===== src/rtl/pattern_det_pkg.sv =====
// Shared types and defaults for the serial pattern detector.
package pattern_det_pkg;

    localparam int DEF_MAX_LEN = 8;
    localparam int DEF_CNT_W   = 8;

    typedef enum logic [1:0] {
        ST_IDLE  = 2'd0,
        ST_ARMED = 2'd1,
        ST_DONE  = 2'd2
    } state_t;

    // A pattern length is usable only if it is non-zero and fits the history register.
    function automatic logic len_legal(input logic [3:0] len, input logic [3:0] max_len);
        return (len != 4'd0) && (len <= max_len);
    endfunction

endpackage


===== src/rtl/pattern_match_core.sv =====
// History shift register, fill counter and masked comparator of the detector.
module pattern_match_core
    import pattern_det_pkg::*;
#(
    parameter int MAX_LEN = DEF_MAX_LEN
) (
    input  logic               clk,
    input  logic               rst,
    input  logic               clear,
    input  logic               shift_en,
    input  logic               x,
    input  logic [MAX_LEN-1:0] pattern,
    input  logic [3:0]         len,
    input  logic               overlap,
    output logic               match
);

    localparam logic [3:0] MAX_FILL = 4'(MAX_LEN);

    logic [MAX_LEN-1:0] hist_r;
    logic [MAX_LEN-1:0] hist_next_s;
    logic [MAX_LEN-1:0] mask_s;
    logic [3:0]         fill_r;
    logic [3:0]         fill_next_s;

    // The match decision looks at the history as it will be after the incoming bit.
    always_comb begin
        hist_next_s = {hist_r[MAX_LEN-2:0], x};
        fill_next_s = (fill_r == MAX_FILL) ? fill_r : (fill_r + 4'd1);
        for (int i = 0; i < MAX_LEN; i++) begin
            mask_s[i] = (4'(i) < len);
        end
        match = shift_en && (fill_next_s >= len) &&
                (((hist_next_s ^ pattern) & mask_s) == {MAX_LEN{1'b0}});
    end

    // History and fill update; non-overlap mode restarts the fill after a hit.
    always_ff @(posedge clk or negedge rst) begin
        if (!rst) begin
            hist_r <= {MAX_LEN{1'b0}};
            fill_r <= 4'd0;
        end else if (clear) begin
            hist_r <= {MAX_LEN{1'b0}};
            fill_r <= 4'd0;
        end else if (shift_en) begin
            hist_r <= hist_next_s;
            fill_r <= (match && !overlap) ? 4'd0 : fill_next_s;
        end
    end

endmodule


===== src/rtl/pattern_detect_ctrl.sv =====
// Run-controlled serial pattern detector: config latch, IDLE/ARMED/DONE FSM and match counter.
module pattern_detect_ctrl
    import pattern_det_pkg::*;
#(
    parameter int MAX_LEN = DEF_MAX_LEN,
    parameter int CNT_W   = DEF_CNT_W
) (
    input  logic               clk,
    input  logic               rst,
    input  logic               cfg_we,
    input  logic [MAX_LEN-1:0] cfg_pattern,
    input  logic [3:0]         cfg_len,
    input  logic               cfg_overlap,
    input  logic [CNT_W-1:0]   cfg_target,
    input  logic               start,
    input  logic               abort,
    input  logic               x,
    input  logic               x_valid,
    output logic               z,
    output logic [CNT_W-1:0]   match_cnt,
    output logic               busy,
    output logic               done,
    output logic               cfg_err
);

    localparam logic [3:0]       MAX_LEN4 = 4'(MAX_LEN);
    localparam logic [CNT_W-1:0] CNT_ONE  = CNT_W'(32'd1);

    state_t             state_r;
    state_t             state_next_s;
    logic [MAX_LEN-1:0] pat_r;
    logic [3:0]         len_r;
    logic               ovl_r;
    logic [CNT_W-1:0]   tgt_r;

    logic               cfg_ok_s;
    logic               cfg_bad_s;
    logic               arm_s;
    logic               step_s;
    logic               core_match_s;
    logic               hit_s;
    logic               reach_s;
    logic [CNT_W-1:0]   cnt_inc_s;
    logic               z_next_s;
    logic               done_next_s;
    logic               busy_next_s;

    // Abort suppresses the shift so a same-edge match never counts.
    always_comb begin
        cfg_ok_s  = cfg_we && (state_r == ST_IDLE) && len_legal(cfg_len, MAX_LEN4);
        cfg_bad_s = cfg_we && !cfg_ok_s;
        arm_s     = (state_r == ST_IDLE) && start;
        step_s    = (state_r == ST_ARMED) && x_valid && !abort;
        hit_s     = step_s && core_match_s;
        cnt_inc_s = (&match_cnt) ? match_cnt : (match_cnt + CNT_ONE);
        reach_s   = hit_s && (tgt_r != {CNT_W{1'b0}}) && (cnt_inc_s == tgt_r);
    end

    pattern_match_core #(
        .MAX_LEN (MAX_LEN)
    ) u_core (
        .clk      (clk),
        .rst      (rst),
        .clear    (arm_s),
        .shift_en (step_s),
        .x        (x),
        .pattern  (pat_r),
        .len      (len_r),
        .overlap  (ovl_r),
        .match    (core_match_s)
    );

    // State register.
    always_ff @(posedge clk or negedge rst) begin
        if (!rst) begin
            state_r <= ST_IDLE;
        end else begin
            state_r <= state_next_s;
        end
    end

    // Next-state logic.
    always_comb begin
        state_next_s = state_r;
        case (state_r)
            ST_IDLE: begin
                if (start) begin
                    state_next_s = ST_ARMED;
                end else begin
                    state_next_s = ST_IDLE;
                end
            end
            ST_ARMED: begin
                if (abort) begin
                    state_next_s = ST_IDLE;
                end else if (reach_s) begin
                    state_next_s = ST_DONE;
                end else begin
                    state_next_s = ST_ARMED;
                end
            end
            ST_DONE: state_next_s = ST_IDLE;
            default: state_next_s = ST_IDLE;
        endcase
    end

    // Output decode, taken from the next state so the registered flags align with it.
    always_comb begin
        z_next_s    = hit_s;
        done_next_s = (state_r == ST_ARMED) && (state_next_s == ST_DONE);
        busy_next_s = (state_next_s == ST_ARMED);
    end

    // Configuration latch, writable only while idle.
    always_ff @(posedge clk or negedge rst) begin
        if (!rst) begin
            pat_r <= {MAX_LEN{1'b0}};
            len_r <= 4'd1;
            ovl_r <= 1'b0;
            tgt_r <= {CNT_W{1'b0}};
        end else if (cfg_ok_s) begin
            pat_r <= cfg_pattern;
            len_r <= cfg_len;
            ovl_r <= cfg_overlap;
            tgt_r <= cfg_target;
        end
    end

    // Match counter: cleared on start, held after the run ends.
    always_ff @(posedge clk or negedge rst) begin
        if (!rst) begin
            match_cnt <= {CNT_W{1'b0}};
        end else if (arm_s) begin
            match_cnt <= {CNT_W{1'b0}};
        end else if (hit_s) begin
            match_cnt <= cnt_inc_s;
        end
    end

    // Registered status outputs.
    always_ff @(posedge clk or negedge rst) begin
        if (!rst) begin
            z       <= 1'b0;
            done    <= 1'b0;
            busy    <= 1'b0;
            cfg_err <= 1'b0;
        end else begin
            z       <= z_next_s;
            done    <= done_next_s;
            busy    <= busy_next_s;
            cfg_err <= cfg_bad_s;
        end
    end

endmodule


===== config.mk =====
export PLATFORM = ihp-sg13g2
export DESIGN_NAME = pattern_detect_ctrl
export DESIGN_NICKNAME = d
export VERILOG_FILES = /design/src/rtl/pattern_det_pkg.sv /design/src/rtl/pattern_match_core.sv /design/src/rtl/pattern_detect_ctrl.sv
export SDC_FILE = /design/constraint.sdc
export NUM_CORES = 1
export LEC_CHECK = 0
export ABC_AREA = 1
export BUFFER_PORTS_ARGS = -buffer_cell sg13g2_buf_2
export CELL_PAD_IN_SITES_DETAIL_PLACEMENT = 0
export CELL_PAD_IN_SITES_GLOBAL_PLACEMENT = 1
export CORE_ASPECT_RATIO = 0.8
export CORE_UTILIZATION = 35
export CTS_BUF_LIST = sg13g2_buf_16
export DETAILED_ROUTE_END_ITERATION = 7
export GPL_ROUTABILITY_DRIVEN = 0
export GPL_TIMING_DRIVEN = 0
export HOLD_SLACK_MARGIN = 0.02
export PLACE_DENSITY_LB_ADDON = 0.3
export SYNTH_ARGS = -nofsm -noshare
export SYNTH_HDL_FRONTEND = slang
export SYNTH_SLANG_ARGS = --single-unit

===== constraint.sdc =====
create_clock -name clk -period 3.6 [get_ports clk]
set_input_delay 0.72 -clock clk [delete_from_list [all_inputs] [get_ports clk]]
set_output_delay 0.72 -clock clk [all_outputs]
set_load 0.03 [all_outputs]

; ---- Yosys cells after proc, flatten, opt, wreduce, memory -nomap -nowiden
; Index checks and enable logic that the tools add are counted.
[classes]
n_reduce_logical = 24
n_mux = 13
n_eq_ne = 5
bitwise_logic = 2
addsub = 2
order_cmp = 10
[ops]
columns = cell, count
row1 = $mux 8, 3
row2 = $lt 3x4->1 const A, 4
row3 = $mux 4, 4
row4 = $logic_and 1x1->1, 14
row5 = $mux 7, 2
row6 = $add 8x1->8 const B, 1
row7 = $and 8x8->8, 1
row8 = $eq 8x8->1, 1
row9 = $logic_not 8->1, 1
row10 = $lt 1x4->1 const A, 2
row11 = $lt 2x4->1 const A, 2
row12 = $reduce_and 8->1, 1
row13 = $reduce_bool 8->1, 1
row14 = $xor 8x8->8, 1
row15 = $add 4x1->4 const B, 1
row16 = $eq 2x1->1 const B, 2
row17 = $eq 4x4->1 const B, 1
row18 = $ge 4x4->1, 1
row19 = $le 4x4->1 const B, 1
row20 = $mux 2, 2
row21 = $pmux 2 s2, 1
row22 = $reduce_bool 2->1, 2
row23 = $reduce_bool 4->1, 1
row24 = $logic_not 1->1, 3
row25 = 3 further kinds, 3
[totals]
output_inout_bits = 12
ff_bits = 46
input_bits = 28

; ---- Longest topological paths before layout
; Gate-level depths: netlist (run 1).
[depth]
ltp_word = 13
mapped_depth = 14

; ---- Modules after synthesis
; Synthesis (run 1) repeated with hierarchy kept, for this count alone.
[unflattened]
hier_cells = 290
area_unflattened_um2 = 4365.4
[modules_own_cells]
columns = module, cells_each, instances, area_per_inst_um2
row1 = pattern_detect_ctrl, 178, 1, 2979.2
row2 = pattern_match_core, 112, 1, 1386.2

; ---- Worst setup path after synthesis (run 1)
; Ideal clock, no wire load.
[synth_timing]
kind = input to register
from = input abort
to = register done
arrival_ns = 1.600
cell_stages = 12
setup_slack_ns = 1.877
n_path_buf = 1
path_cell_list = nor3_2 nand2_2 nor2_1 nand3_1 nor2_1 nand2_1 nor2b_1 buf_4 inv_1 nor2_1 nand3b_1 nor2_1
[synth_via]
elab_chain_len = 12
[synth_lines]
columns = element, line_no
row1 = from (decl), pattern_detect_ctrl.sv:16  ; input logic abort,
row2 = $logic_not 1->1 (*), pattern_detect_ctrl.sv:53  ; step_s = (state_r == ST_ARMED) && x_valid && !abort;
row3 = $logic_and 1x1->1 (*), pattern_detect_ctrl.sv:53
row4 = $logic_and 1x1->1 (2 in series), pattern_match_core.sv:33  ; match = shift_en && (fill_next_s >= len) &&
row5 = $logic_and 1x1->1 (*), pattern_detect_ctrl.sv:54  ; hit_s = step_s && core_match_s;
row6 = net hit_s, pattern_detect_ctrl.sv:41  ; logic hit_s;
row7 = $logic_and 1x1->1 (*) (2 in series), pattern_detect_ctrl.sv:56  ; reach_s = hit_s && (tgt_r != {CNT_W{1'b0}}) && (cnt_inc_s == tgt_r);
row8 = $mux 2 (*), pattern_detect_ctrl.sv:96  ; end else if (reach_s) begin
row9 = $mux 2 (*), pattern_detect_ctrl.sv:94  ; if (abort) begin
row10 = $pmux 2 s2 (*), pattern_detect_ctrl.sv:85  ; case (state_r)
row11 = $eq 2x2->1 (*), pattern_detect_ctrl.sv:110  ; done_next_s = (state_r == ST_ARMED) && (state_next_s == ST_DONE);
row12 = $logic_and 1x1->1 (*), pattern_detect_ctrl.sv:110
row13 = net done_next_s, pattern_detect_ctrl.sv:45  ; logic done_next_s;
row14 = to (signal assigned), pattern_detect_ctrl.sv:149  ; done <= done_next_s;
row15 = to (decl), pattern_detect_ctrl.sv:22  ; output logic done,
; Mark *: on every way through the listed nets, which the timed path passes. The rest lies on a longest branch.
; A chain may end at the register's enable or synchronous reset.

; ---- Worst setup path after layout (run 1)
; Same ends and word-level chain as after synthesis.

==> impl_results.md, run 1 <==
- VDD IR max: 0.00276 V
- CP Depth: 14
- Root Buffer: buf_16
- Rel. slew slack: 90.5%
- Starting Density: 36.4%
- Register cell area after layout: 2160 µm²
- Die W: 157 µm
- Crit path buf inv count: 4
- Max Fclk: 0.471 GHz
- Largest net degree at the start of global routing: 9
- Post-Syn Nets: 300
- Initial antenna violation count: 0
- Post-Syn Area: 4190 µm²
- Switching power: 0.283 mW
- Vias in the first global route: 1996
- Clk sinks: 44
- Max Clock Skew: 0.00186 ns
- Worst-margin pin slew: 0.238 ns
- Slowest stage delay, CP: 0.17 ns
- Status: complete, no violations
- Total of max-cap violations: 0
- Tapcell count: 0
- Setup ws final: 1.47 ns
- Internal power: 1.21 mW
- Highest-delay cell along the critical path: nand2_2
- Max-fanout violation count: 0
- Unique cell type count in the Yosys netlist: 20
- Unrepaired setup endpoints after global routing: no
- Sequential share of power: 53.1%
- Vias per std cell: 5.49
- Die area: 20900 µm²
- Worst-Skew Late Latency: 0.16 ns
- Clock power share: 35.2%
- Hold Vio Cnt, Final: 0
- TNS Setup: 0 ns
- R2r startpoint: busy
- Element type at the critical path end: flip-flop
- Detailed Route WL: 7.81 mm
- Post-synthesis sequential area ratio: 51.4%
- Syn_area_per_cell: 15.4 µm²
- First-pass GRT wire length: 12.5 mm
- CP max FO: 8
- Vias: 1840
- Hold-fix buffers, CTS: 0
- Reg2reg path depth: 14
- Switching share of power: 19.0%
- Nets: 361
- Syn-to-layout area delta: 20.6%
- Top-count cell post-synth: nand2_1
- Cell Pwr Density: 294 nW/µm²
- H-tree level count: 3
- Reg2reg end: done
- Crit path kind: in2reg
- CTS tree: built
- Core area: 11500 µm²
- Post-CTS Resized: 0
- Worst hold path class: reg2reg
- Number of routed nets with antenna violations: 0
- Cell Chain, Critical Path: buf_2 -> nor3_2 -> nand2_2 -> nor2_1 -> nand3_1 -> nor2_1 -> nand2_1 -> nor2b_1 -> buf_4 -> buf_1 -> inv_1 -> nor2_1 -> nand3b_1 -> nor2_1
- Slew Viols, Final: 0
- Leak Pwr: 431 nW
- Area taken by multi-input logic gates: 1790 µm²
- Synth warnings: 1
- IO Port Bufs: 39
- Yosys top cell area share: 51.4%
- Clock buffer count from CTS: 9
- Final min period: 2.13 ns
- Comb pwr share: 11.7%
- Critical Path Start Type: primary input
- # fillers: 723
- Post-synth top cells: nand2_1, dfrbpq_1, inv_1
- Final setup violation count: 0
- Drt initial violations: 57
- Seq cells post-synth: 44
- Synth area leader: dfrbpq_1
- Placed cell area: 4630 µm²
- Period utilization: 59.0%
- Hold EP: u_core.hist_r[5]
- Ant diodes: 0
- Critical Path RT: 3.64 ns
- DP HPWL: 6.20 mm
- Main synth FF type: dfrbpq_1
- Mapped Cells: 272
- I/O pin count: 40
- TritonRoute pass-1 iters: 3
- Wire length per cell: 23.3 µm
- Worst-path clk slew: 0.02 ns
- Setup bufs post-CTS: 0
- Reg2reg setup slack: 1.86 ns
- GRT overflow: 0
- Worst min-delay path startpoint: u_core.hist_r[4]
- Max clock buf depth: 2
- Pre-CTS WS: 1.34 ns
- DRC: 0
- CP top delay family: simple AND/OR/NAND/NOR gates
- Die Y: 133 µm
- Post-route cell area: 5060 µm²
- Hold Crit Depth: 2
- Synth area leaders: dfrbpq_1, nand2_1, nor2_1
- Rows: 25
- Most frequent CP cell: nor2_1
- CP Data Arrival Time: 2.16 ns
- Tot GR Track Use: 5.42%
- Share of cells above drive strength 1: 17.3%
[through the flow]
step	instances	hold WS, ns	total power, mW	utilization [%]
after floorplan	272	0.270	0.913	-
after global placement	311	0.296	0.968	39.5
after detailed placement	322	0.300	0.972	40.2
after CTS	335	0.309	1.50	43.9
after global routing	335	0.324	1.54	43.9
final	335	0.309	1.49	43.9
[kinds of logic (layout without fill, tap and decap cells)]
| kind of cell | after synthesis | after routing | share of synthesized area, % |
|---|---|---|---|
| compound gates | 35 | 35 | 7.57 |
| xor+xnor | 18 | 18 | 6.23 |
| buf+inv | 41 | 104 | 5.88 |
| flops | 44 | 44 | 51.4 |
| mux | 12 | 12 | 5.19 |
| simple gates | 122 | 122 | 23.7 |
[sequential cells by signal, indices dropped and copies added, names as in the netlist]
name	count
match_cnt	8
ovl_r	1
pat_r	8
done	1
u_core.fill_r	4
cfg_err	1
u_core.hist_r	7
tgt_r	8
z	1
busy	1
len_r	4
[layer usage]
metal / part of all wire (%) / vias to the layer above / routed length (µm) / global-route usage, %
Metal1: - / 1028 / - / -
Metal2: 47 / 806 / 3660 / 11.4
Metal3: 53 / 6 / 4100 / 10.3
Metal4: 0.54 / 0 / 42 / 0
Metal5: 0 / - / 0 / 0
[placed cells by master, fill, tap and decap left out, types with 6 or more instances in the layout]
cell type / synthesis / final
buf_2: 0 / 39
nand2_2: 6 / 6
buf_1: 3 / 14
o21ai_1: 22 / 22
buf_16: 0 / 9
mux2_1: 12 / 12
dfrbpq_1: 44 / 44
a21oi_1: 13 / 13
nand3_1: 10 / 10
nand2_1: 55 / 55
inv_1: 36 / 40
xnor2_1: 13 / 13
nor2_1: 30 / 30
[area by class of cell]
type                       count  share of cell area (%)
clock buffer                   9                    8.07
multi-input combinational    187                    35.4
clock inverter                 4                   0.430
timing repair buffer          50                    8.57
buffer                         5                    1.00
sequential                    44                    42.6
inverter                      36                    3.87
[tightest hold or removal path: cells and delay by family (launching register included)]
| family | cells | cell delay, ns |
|---|---|---|
| DFF | 1 | 0.19 |
| AOI/OAI and AO/OA | 1 | 0.04 |
| and+or+nand+nor | 1 | 0.05 |
[worst max path at each step]
stage	end	slack, ns	start
after global placement	done	1.52	abort
final	done	1.47	abort
after CTS	done	1.51	abort
after floorplan	done	1.88	abort
after global routing	done	1.29	abort
after detailed placement	done	1.34	abort
[power groups by stage]
stage	sequential [mW]	clock, mW	combinational (mW)
2_1_floorplan	0.788	0	0.124
3_3_place_gp	0.796	0	0.172
3_5_place_dp	0.796	0	0.176
4_1_cts	0.792	0.529	0.177
5_1_grt	0.798	0.547	0.199
6_report	0.791	0.524	0.175
No activity file was read; power rests on OpenSTA's default activity.
==> run 2: changes to the inputs <==
==> constraint.sdc (replaced) <==
create_clock -name clk -period 1.7 [get_ports clk]
set_input_delay 0.34 -clock clk [delete_from_list [all_inputs] [get_ports clk]]
set_output_delay 0.34 -clock clk [all_outputs]
set_load 0.03 [all_outputs]
==> run 2 against run 1 <==
Net effect:
- total power is 110% higher
- clock power rose by 110%
- final cell count increased by 1.2%
- wire length increased by 0.92%
- critical path type is now reg2reg
- largest power group unchanged
==> impl_results.md, run 2 (synthesized netlist as in run 1, its figures left out) <==
- Worst hold path class: reg2reg
- Worst min-delay path startpoint: u_core.hist_r[4]
- VDD IR max: 0.00585 V (+110%)
- Crit path buf inv count: 4 (unchanged)
- Critical Path Start Type: flip-flop
- CP Data Arrival Time: 1.53 ns (-0.63 ns)
- Slew Viols, Final: 0 (unchanged)
- Wire length per cell: 23.3 µm (-0.27%)
- Most frequent cells in the layout: nand2_1, dfrbpq_1, inv_1, buf_2, nor2_1
- Max Clock Skew: 0.00191 ns (+0.0000489 ns)
- Die W: 157 µm (unchanged)
- First-pass GRT wire length: 12.5 mm (+0.40%)
- Nets: 365 (+1.1%)
- Crit path kind: reg2reg
- Worst-margin pin slew: 0.240 ns (+0.00194 ns)
- Cell Pwr Density: 619 nW/µm² (+110%)
- IO Port Bufs: 39 (unchanged)
- Vias in the first global route: 1995 (-0.050%)
- CP Depth: 14 (unchanged)
- Die area: 20900 µm² (unchanged)
- Element type at the critical path end: flip-flop
- Most frequent CP cell: nor2_1
- Hold Vio Cnt, Final: 0 (unchanged)
- Final min period: 1.49 ns
- Period utilization: 87.6%
- Post-route cell area: 5100 µm² (+0.79%)
- Reg2reg end: done
- Launch point of the worst path: busy
- Vias: 1836 (-0.22%)
- Worst-path clk slew: 0.02 ns (about the same)
- Rows: 25 (unchanged)
- Critical Path RT: 1.74 ns (-1.90 ns)
- Leak Pwr: 427 nW (-0.92%)
- H-tree level count: 3 (unchanged)
- Cell Chain, Critical Path: inv_1 -> nor3_2 -> nand2_2 -> nor2_1 -> nand3_1 -> nor2_1 -> nand2_1 -> nor2b_2 -> buf_4 -> buf_4 -> inv_1 -> nor2_1 -> nand3b_1 -> nor2_1
- Max-fanout violation count: 0 (unchanged)
- Total of max-cap violations: 0 (unchanged)
- Most common cell after layout, fill and taps aside: nand2_1
- Clk sinks: 44 (unchanged)
- GRT overflow: 0 (unchanged)
- TritonRoute pass-1 iters: 4 (+1)
- Tot GR Track Use: 5.46% (+0.033 points)
- CP max FO: 8 (unchanged)
- Worst setup path end: done
- Hold-fix buffers, CTS: 0 (unchanged)
- Slowest stage delay, CP: 0.19 ns (+0.02 ns)
- Tapcell count: 0 (unchanged)
- Unrepaired setup endpoints after global routing: no
- I/O pin count: 40 (unchanged)
- Number of routed nets with antenna violations: 0 (unchanged)
- Share of cells above drive strength 1: 17.7% (+0.39 points)
- Initial antenna violation count: 0 (unchanged)
- Drt initial violations: 62 (+8.8%)
- Top flop regs: match_cnt: 8 flops, pat_r: 8 flops, tgt_r: 8 flops
- # fillers: 731 (+1.1%)
- Core area: 11500 µm² (unchanged)
- Reg2reg path depth: 14 (unchanged)
- DP HPWL: 6.20 mm (unchanged)
- Syn-to-layout area delta: 21.5%
- Starting Density: 36.4% (unchanged)
- Status: complete, no violations
- Max clock buf depth: 2 (unchanged)
- Root Buffer: buf_16
- Layout Utilization: 44.3% (+0.35 points)
- Max Fclk: 0.671 GHz
- Vias per std cell: 5.42 (-1.4%)
- Clock buffer count from CTS: 9 (unchanged)
- DRC: 0 (unchanged)
- Final setup violation count: 0 (unchanged)
- Largest net degree at the start of global routing: 9 (unchanged)
- R2r startpoint: busy
- CTS tree: built
- CP top delay family: simple AND/OR/NAND/NOR gates
- Detailed Route WL: 7.88 mm (+0.92%)
- Ant diodes: 0 (unchanged)
- Worst-Skew Late Latency: 0.16 ns (about the same)
- Reg2reg setup slack: 0.21 ns (-1.65 ns)
- Highest-delay cell along the critical path: dfrbpq_1
- Die Y: 133 µm (unchanged)
- Placed cell area: 4630 µm² (unchanged)
- Rel. slew slack: 90.4% (about the same)
- Hold Crit Depth: 2 (unchanged)
-- run 2: what timing repair did --
item / in CTS / in global routing
gates resized for setup: 0 / 3
setup buffers: 1 / 3
endpoints found under the setup margin: 1 / 8
gates cloned: 0 / 0
pin swaps: 1 / 2
hold endpoints to repair: 0 / 0
-- run 2: layer usage --
metal | up-vias | wire [µm] | global-route usage [%]
Metal2 | 790 | 3700 | 11.5
Metal3 | 8 | 4150 | 10.4
Metal5 | - | 0 | 0
Metal4 | 0 | 40 | 0
Metal1 | 1038 | - | -
-- run 2: layout make-up --
type                    instances  area (µm²)  area share (%)
multi-input cells             187        1800            35.2
clock inverters                 4        21.8           0.427
repair buffers                 54         470            9.22
flip-flops and latches         44        2160            42.3
inverters                      36         196            3.84
plain buffers                   5        50.8           0.996
clock buffers                   9         408            8.01
-- run 2: worst min-delay path by stage --
stage | endpoint | slack (ns)
floorplan | ovl_r | 0.27
global placement | u_core.hist_r[6] | 0.30
detailed placement | u_core.hist_r[6] | 0.30
CTS | u_core.hist_r[5] | 0.31
global route | u_core.hist_r[0] | 0.32
finish | u_core.hist_r[5] | 0.31
-- run 2: power by group --
group          switching [mW]  internal, mW
sequential             0.0743          1.60
clock                   0.331         0.775
combinational           0.194         0.181
total                   0.600          2.56
-- run 2: worst min-delay path: cells and delay by family (launching register included) --
| kind | cells | cell delay, ns |
|---|---|---|
| and+or+nand+nor | 1 | 0.05 |
| AOI/OAI and AO/OA | 1 | 0.04 |
| DFF | 1 | 0.19 |
-- run 2: stage by stage --
| stage | power (mW) | setup WS, ns | hold slack (ns) | setup TNS (ns) | cells |
|---|---|---|---|---|---|
| floorplan | 1.93 | 0.294 | 0.270 | 0 | 272 |
| global placement | 2.05 | 0.00198 | 0.296 | 0 | 311 |
| detailed placement | 2.06 | -0.181 | 0.300 | -1.01 | 322 |
| CTS | 3.18 | 0.0654 | 0.309 | 0 | 336 |
| global route | 3.28 | 0.0324 | 0.324 | 0 | 339 |
| finish | 3.16 | 0.210 | 0.309 | 0 | 339 |
==> run 3: changes to the inputs <==
--- a/config.mk
+++ b/config.mk
@@ -11,7 +11,7 @@
 export CELL_PAD_IN_SITES_GLOBAL_PLACEMENT = 1
 export CORE_ASPECT_RATIO = 0.8
 export CORE_UTILIZATION = 35
-export CTS_BUF_LIST = sg13g2_buf_16
+export CTS_BUF_LIST = sg13g2_buf_8
 export DETAILED_ROUTE_END_ITERATION = 7
 export GPL_ROUTABILITY_DRIVEN = 0
 export GPL_TIMING_DRIVEN = 0
==> run 3 against run 2 <==
Net effect:
- critical path depth stayed put
- fmax is 0.89% lower
- flip-flop and latch count stayed put
- sequential share of layout area is 1.7 points higher
- global-route usage is 0.057 points lower
- final cell count stayed put
- utilization is 1.7 points lower
- non-clock buffer count stayed put
- register-to-register slack hardly changed
- first-iteration DRC count is 6.5% higher
==> impl_results.md, run 3 (synthesized netlist as in run 1, its figures left out) <==
- Status: complete, no violations
- Crit path buf inv count: 4 (unchanged)
- Die area: 20900 µm² (unchanged)
- H-tree level count: 3 (unchanged)
- # fillers: 740 (+1.2%)
- Wire length per cell: 23.2 µm (about the same)
- CP Depth: 14 (unchanged)
- CP max FO: 8 (unchanged)
- Highest-delay cell along the critical path: dfrbpq_1
- VDD IR max: 0.00622 V (+6.4%)
- Worst min-delay path startpoint: u_core.hist_r[6]
- Most frequent cells in the layout: nand2_1, dfrbpq_1, inv_1, buf_2, nor2_1
- Pre-CTS WS: -0.181 ns (unchanged)
- GRT overflow: 0 (unchanged)
- Worst-Skew Late Latency: 0.18 ns (+0.02 ns)
- Hold_ws: 0.308 ns (-0.00111 ns)
- Cell Pwr Density: 555 nW/µm² (-10%)
- Initial antenna violation count: 0 (unchanged)
- Unrepaired setup endpoints after global routing: no
- Number of routed nets with antenna violations: 0 (unchanged)
- Hold Vio Cnt, Final: 0 (unchanged)
- Total of max-cap violations: 0 (unchanged)
- CP top delay family: simple AND/OR/NAND/NOR gates
- Critical Path Start Type: flip-flop
- Slowest stage delay, CP: 0.19 ns (about the same)
- Placed cell area: 4630 µm² (unchanged)
- R2r startpoint: busy
- Core area: 11500 µm² (unchanged)
- Share of cells above drive strength 1: 17.7% (unchanged)
- Die W: 157 µm (unchanged)
- Worst hold path class: reg2reg
- Starting Density: 36.4% (unchanged)
- Vias per std cell: 5.46 (+0.82%)
- Hold-fix buffers, CTS: 0 (unchanged)
- Rel. slew slack: 90.5% (about the same)
- Hold Crit Depth: 2 (unchanged)
- Crit path kind: reg2reg
- Max Clock Skew: 0.00247 ns (+0.000559 ns)
- Element type at the critical path end: flip-flop
- Die Y: 133 µm (unchanged)
- Most frequent CP cell: nor2_1
- Vias in the first global route: 1980 (-0.75%)
- Largest net degree at the start of global routing: 9 (unchanged)
- Register cell area after layout: 2160 µm² (unchanged)
- Post-route cell area: 4900 µm² (-4.0%)
- First-pass GRT wire length: 12.4 mm (-0.97%)
- TritonRoute pass-1 iters: 4 (unchanged)
- Most common cell after layout, fill and taps aside: nand2_1
- CP Data Arrival Time: 1.55 ns (+0.02 ns)
- Period utilization: 88.4% (+0.78 points)
- Clock buffer count from CTS: 9 (unchanged)
- Nets: 365 (unchanged)
- Setup ws final: 0.197 ns (-0.0133 ns)
- Leak Pwr: 435 nW (+1.7%)
- Max Fclk: 0.665 GHz (-0.89%)
- Detailed Route WL: 7.88 mm (about the same)
- Final setup violation count: 0 (unchanged)
- Worst-margin pin slew: 0.238 ns (-0.00207 ns)
- CTS tree: built
- Tot GR Track Use: 5.40% (-0.057 points)
- DRC: 0 (unchanged)
- Max clock buf depth: 2 (unchanged)
- Clk sinks: 44 (unchanged)
- Launch point of the worst path: busy
- Rows: 25 (unchanged)
- Syn-to-layout area delta: 16.7%
- DP HPWL: 6.20 mm (unchanged)
- Top flop regs: match_cnt: 8 flops, pat_r: 8 flops, tgt_r: 8 flops
- Worst-path clk slew: 0.03 ns (about the same)
- Reg2reg path depth: 14 (unchanged)
- Max-fanout violation count: 0 (unchanged)
- I/O pin count: 40 (unchanged)
- Final min period: 1.50 ns (+0.0133 ns)
- Critical Path RT: 1.75 ns (about the same)
- Drt initial violations: 66 (+6.5%)
- Area taken by multi-input logic gates: 1800 µm² (unchanged)
- Root Buffer: buf_8
- IO Port Bufs: 39 (unchanged)
- Slew Viols, Final: 0 (unchanged)
- Cell Chain, Critical Path: inv_1 -> nor3_2 -> nand2_2 -> nor2_1 -> nand3_1 -> nor2_1 -> nand2_1 -> nor2b_2 -> buf_4 -> buf_2 -> inv_1 -> nor2_1 -> nand3b_1 -> nor2_1
- Ant diodes: 0 (unchanged)
- Tapcell count: 0 (unchanged)
- Vias: 1851 (+0.82%)
-- run 3: path summary, 6_finish.rpt --
check	to	slack, ns
max reg2reg	done	0.20
max	done	0.20
min	u_core.hist_r[6]	0.31
min reg2reg	u_core.hist_r[6]	0.31
max in group asynchronous	u_core.hist_r[0]	0.68
min in group asynchronous	tgt_r[4]	0.50
-- run 3: final cells by class --
| class | instances | area share (%) |
|---|---|---|
| plain buffers | 5 | 1.04 |
| repair buffers | 54 | 9.48 |
| multi-input cells | 187 | 36.7 |
| inverters | 36 | 4.00 |
| clock buffers | 9 | 4.33 |
| clock inverters | 4 | 0.445 |
| flip-flops and latches | 44 | 44.0 |
-- run 3: worst reg2reg max path, stage by stage (launching register included) --
cell      delay, ns
dfrbpq_1       0.19
inv_1          0.06
nor3_2         0.10
nand2_2        0.10
nor2_1         0.08
nand3_1        0.09
nor2_1         0.07
nand2_1        0.07
nor2b_2        0.07
buf_4          0.11
buf_2          0.12
inv_1          0.08
nor2_1         0.06
nand3b_1       0.10
nor2_1         0.08
-- run 3: through the flow --
stage / power [mW] / TNS [ns] / util (%) / cells
floorplan: 1.93 / 0 / - / 272
global placement: 2.05 / 0 / 39.5 / 311
detailed placement: 2.06 / -1.01 / 40.2 / 322
CTS: 2.74 / 0 / 42.3 / 336
global route: 2.83 / 0 / 42.5 / 339
finish: 2.72 / 0 / 42.5 / 339
-- run 3: repair_timing --
action,4_1_cts,5_1_grt
pin swaps,1,2
resized for setup,0,2
setup buffers,1,3
setup endpoints to repair,1,8
gates cloned,0,0
-- run 3: layer usage --
| metal | GRT usage [%] | routed length (µm) | vias to the layer above |
|---|---|---|---|
| Metal5 | 0 | 0 | - |
| Metal1 | - | - | 1034 |
| Metal2 | 11.4 | 3670 | 806 |
| Metal4 | 0 | 32 | 0 |
| Metal3 | 10.2 | 4170 | 11 |
-- run 3: report_power, final --
group | internal, mW | switching [mW]
registers | 1.60 | 0.0738
logic | 0.181 | 0.194
clock network | 0.396 | 0.274
total | 2.17 | 0.541
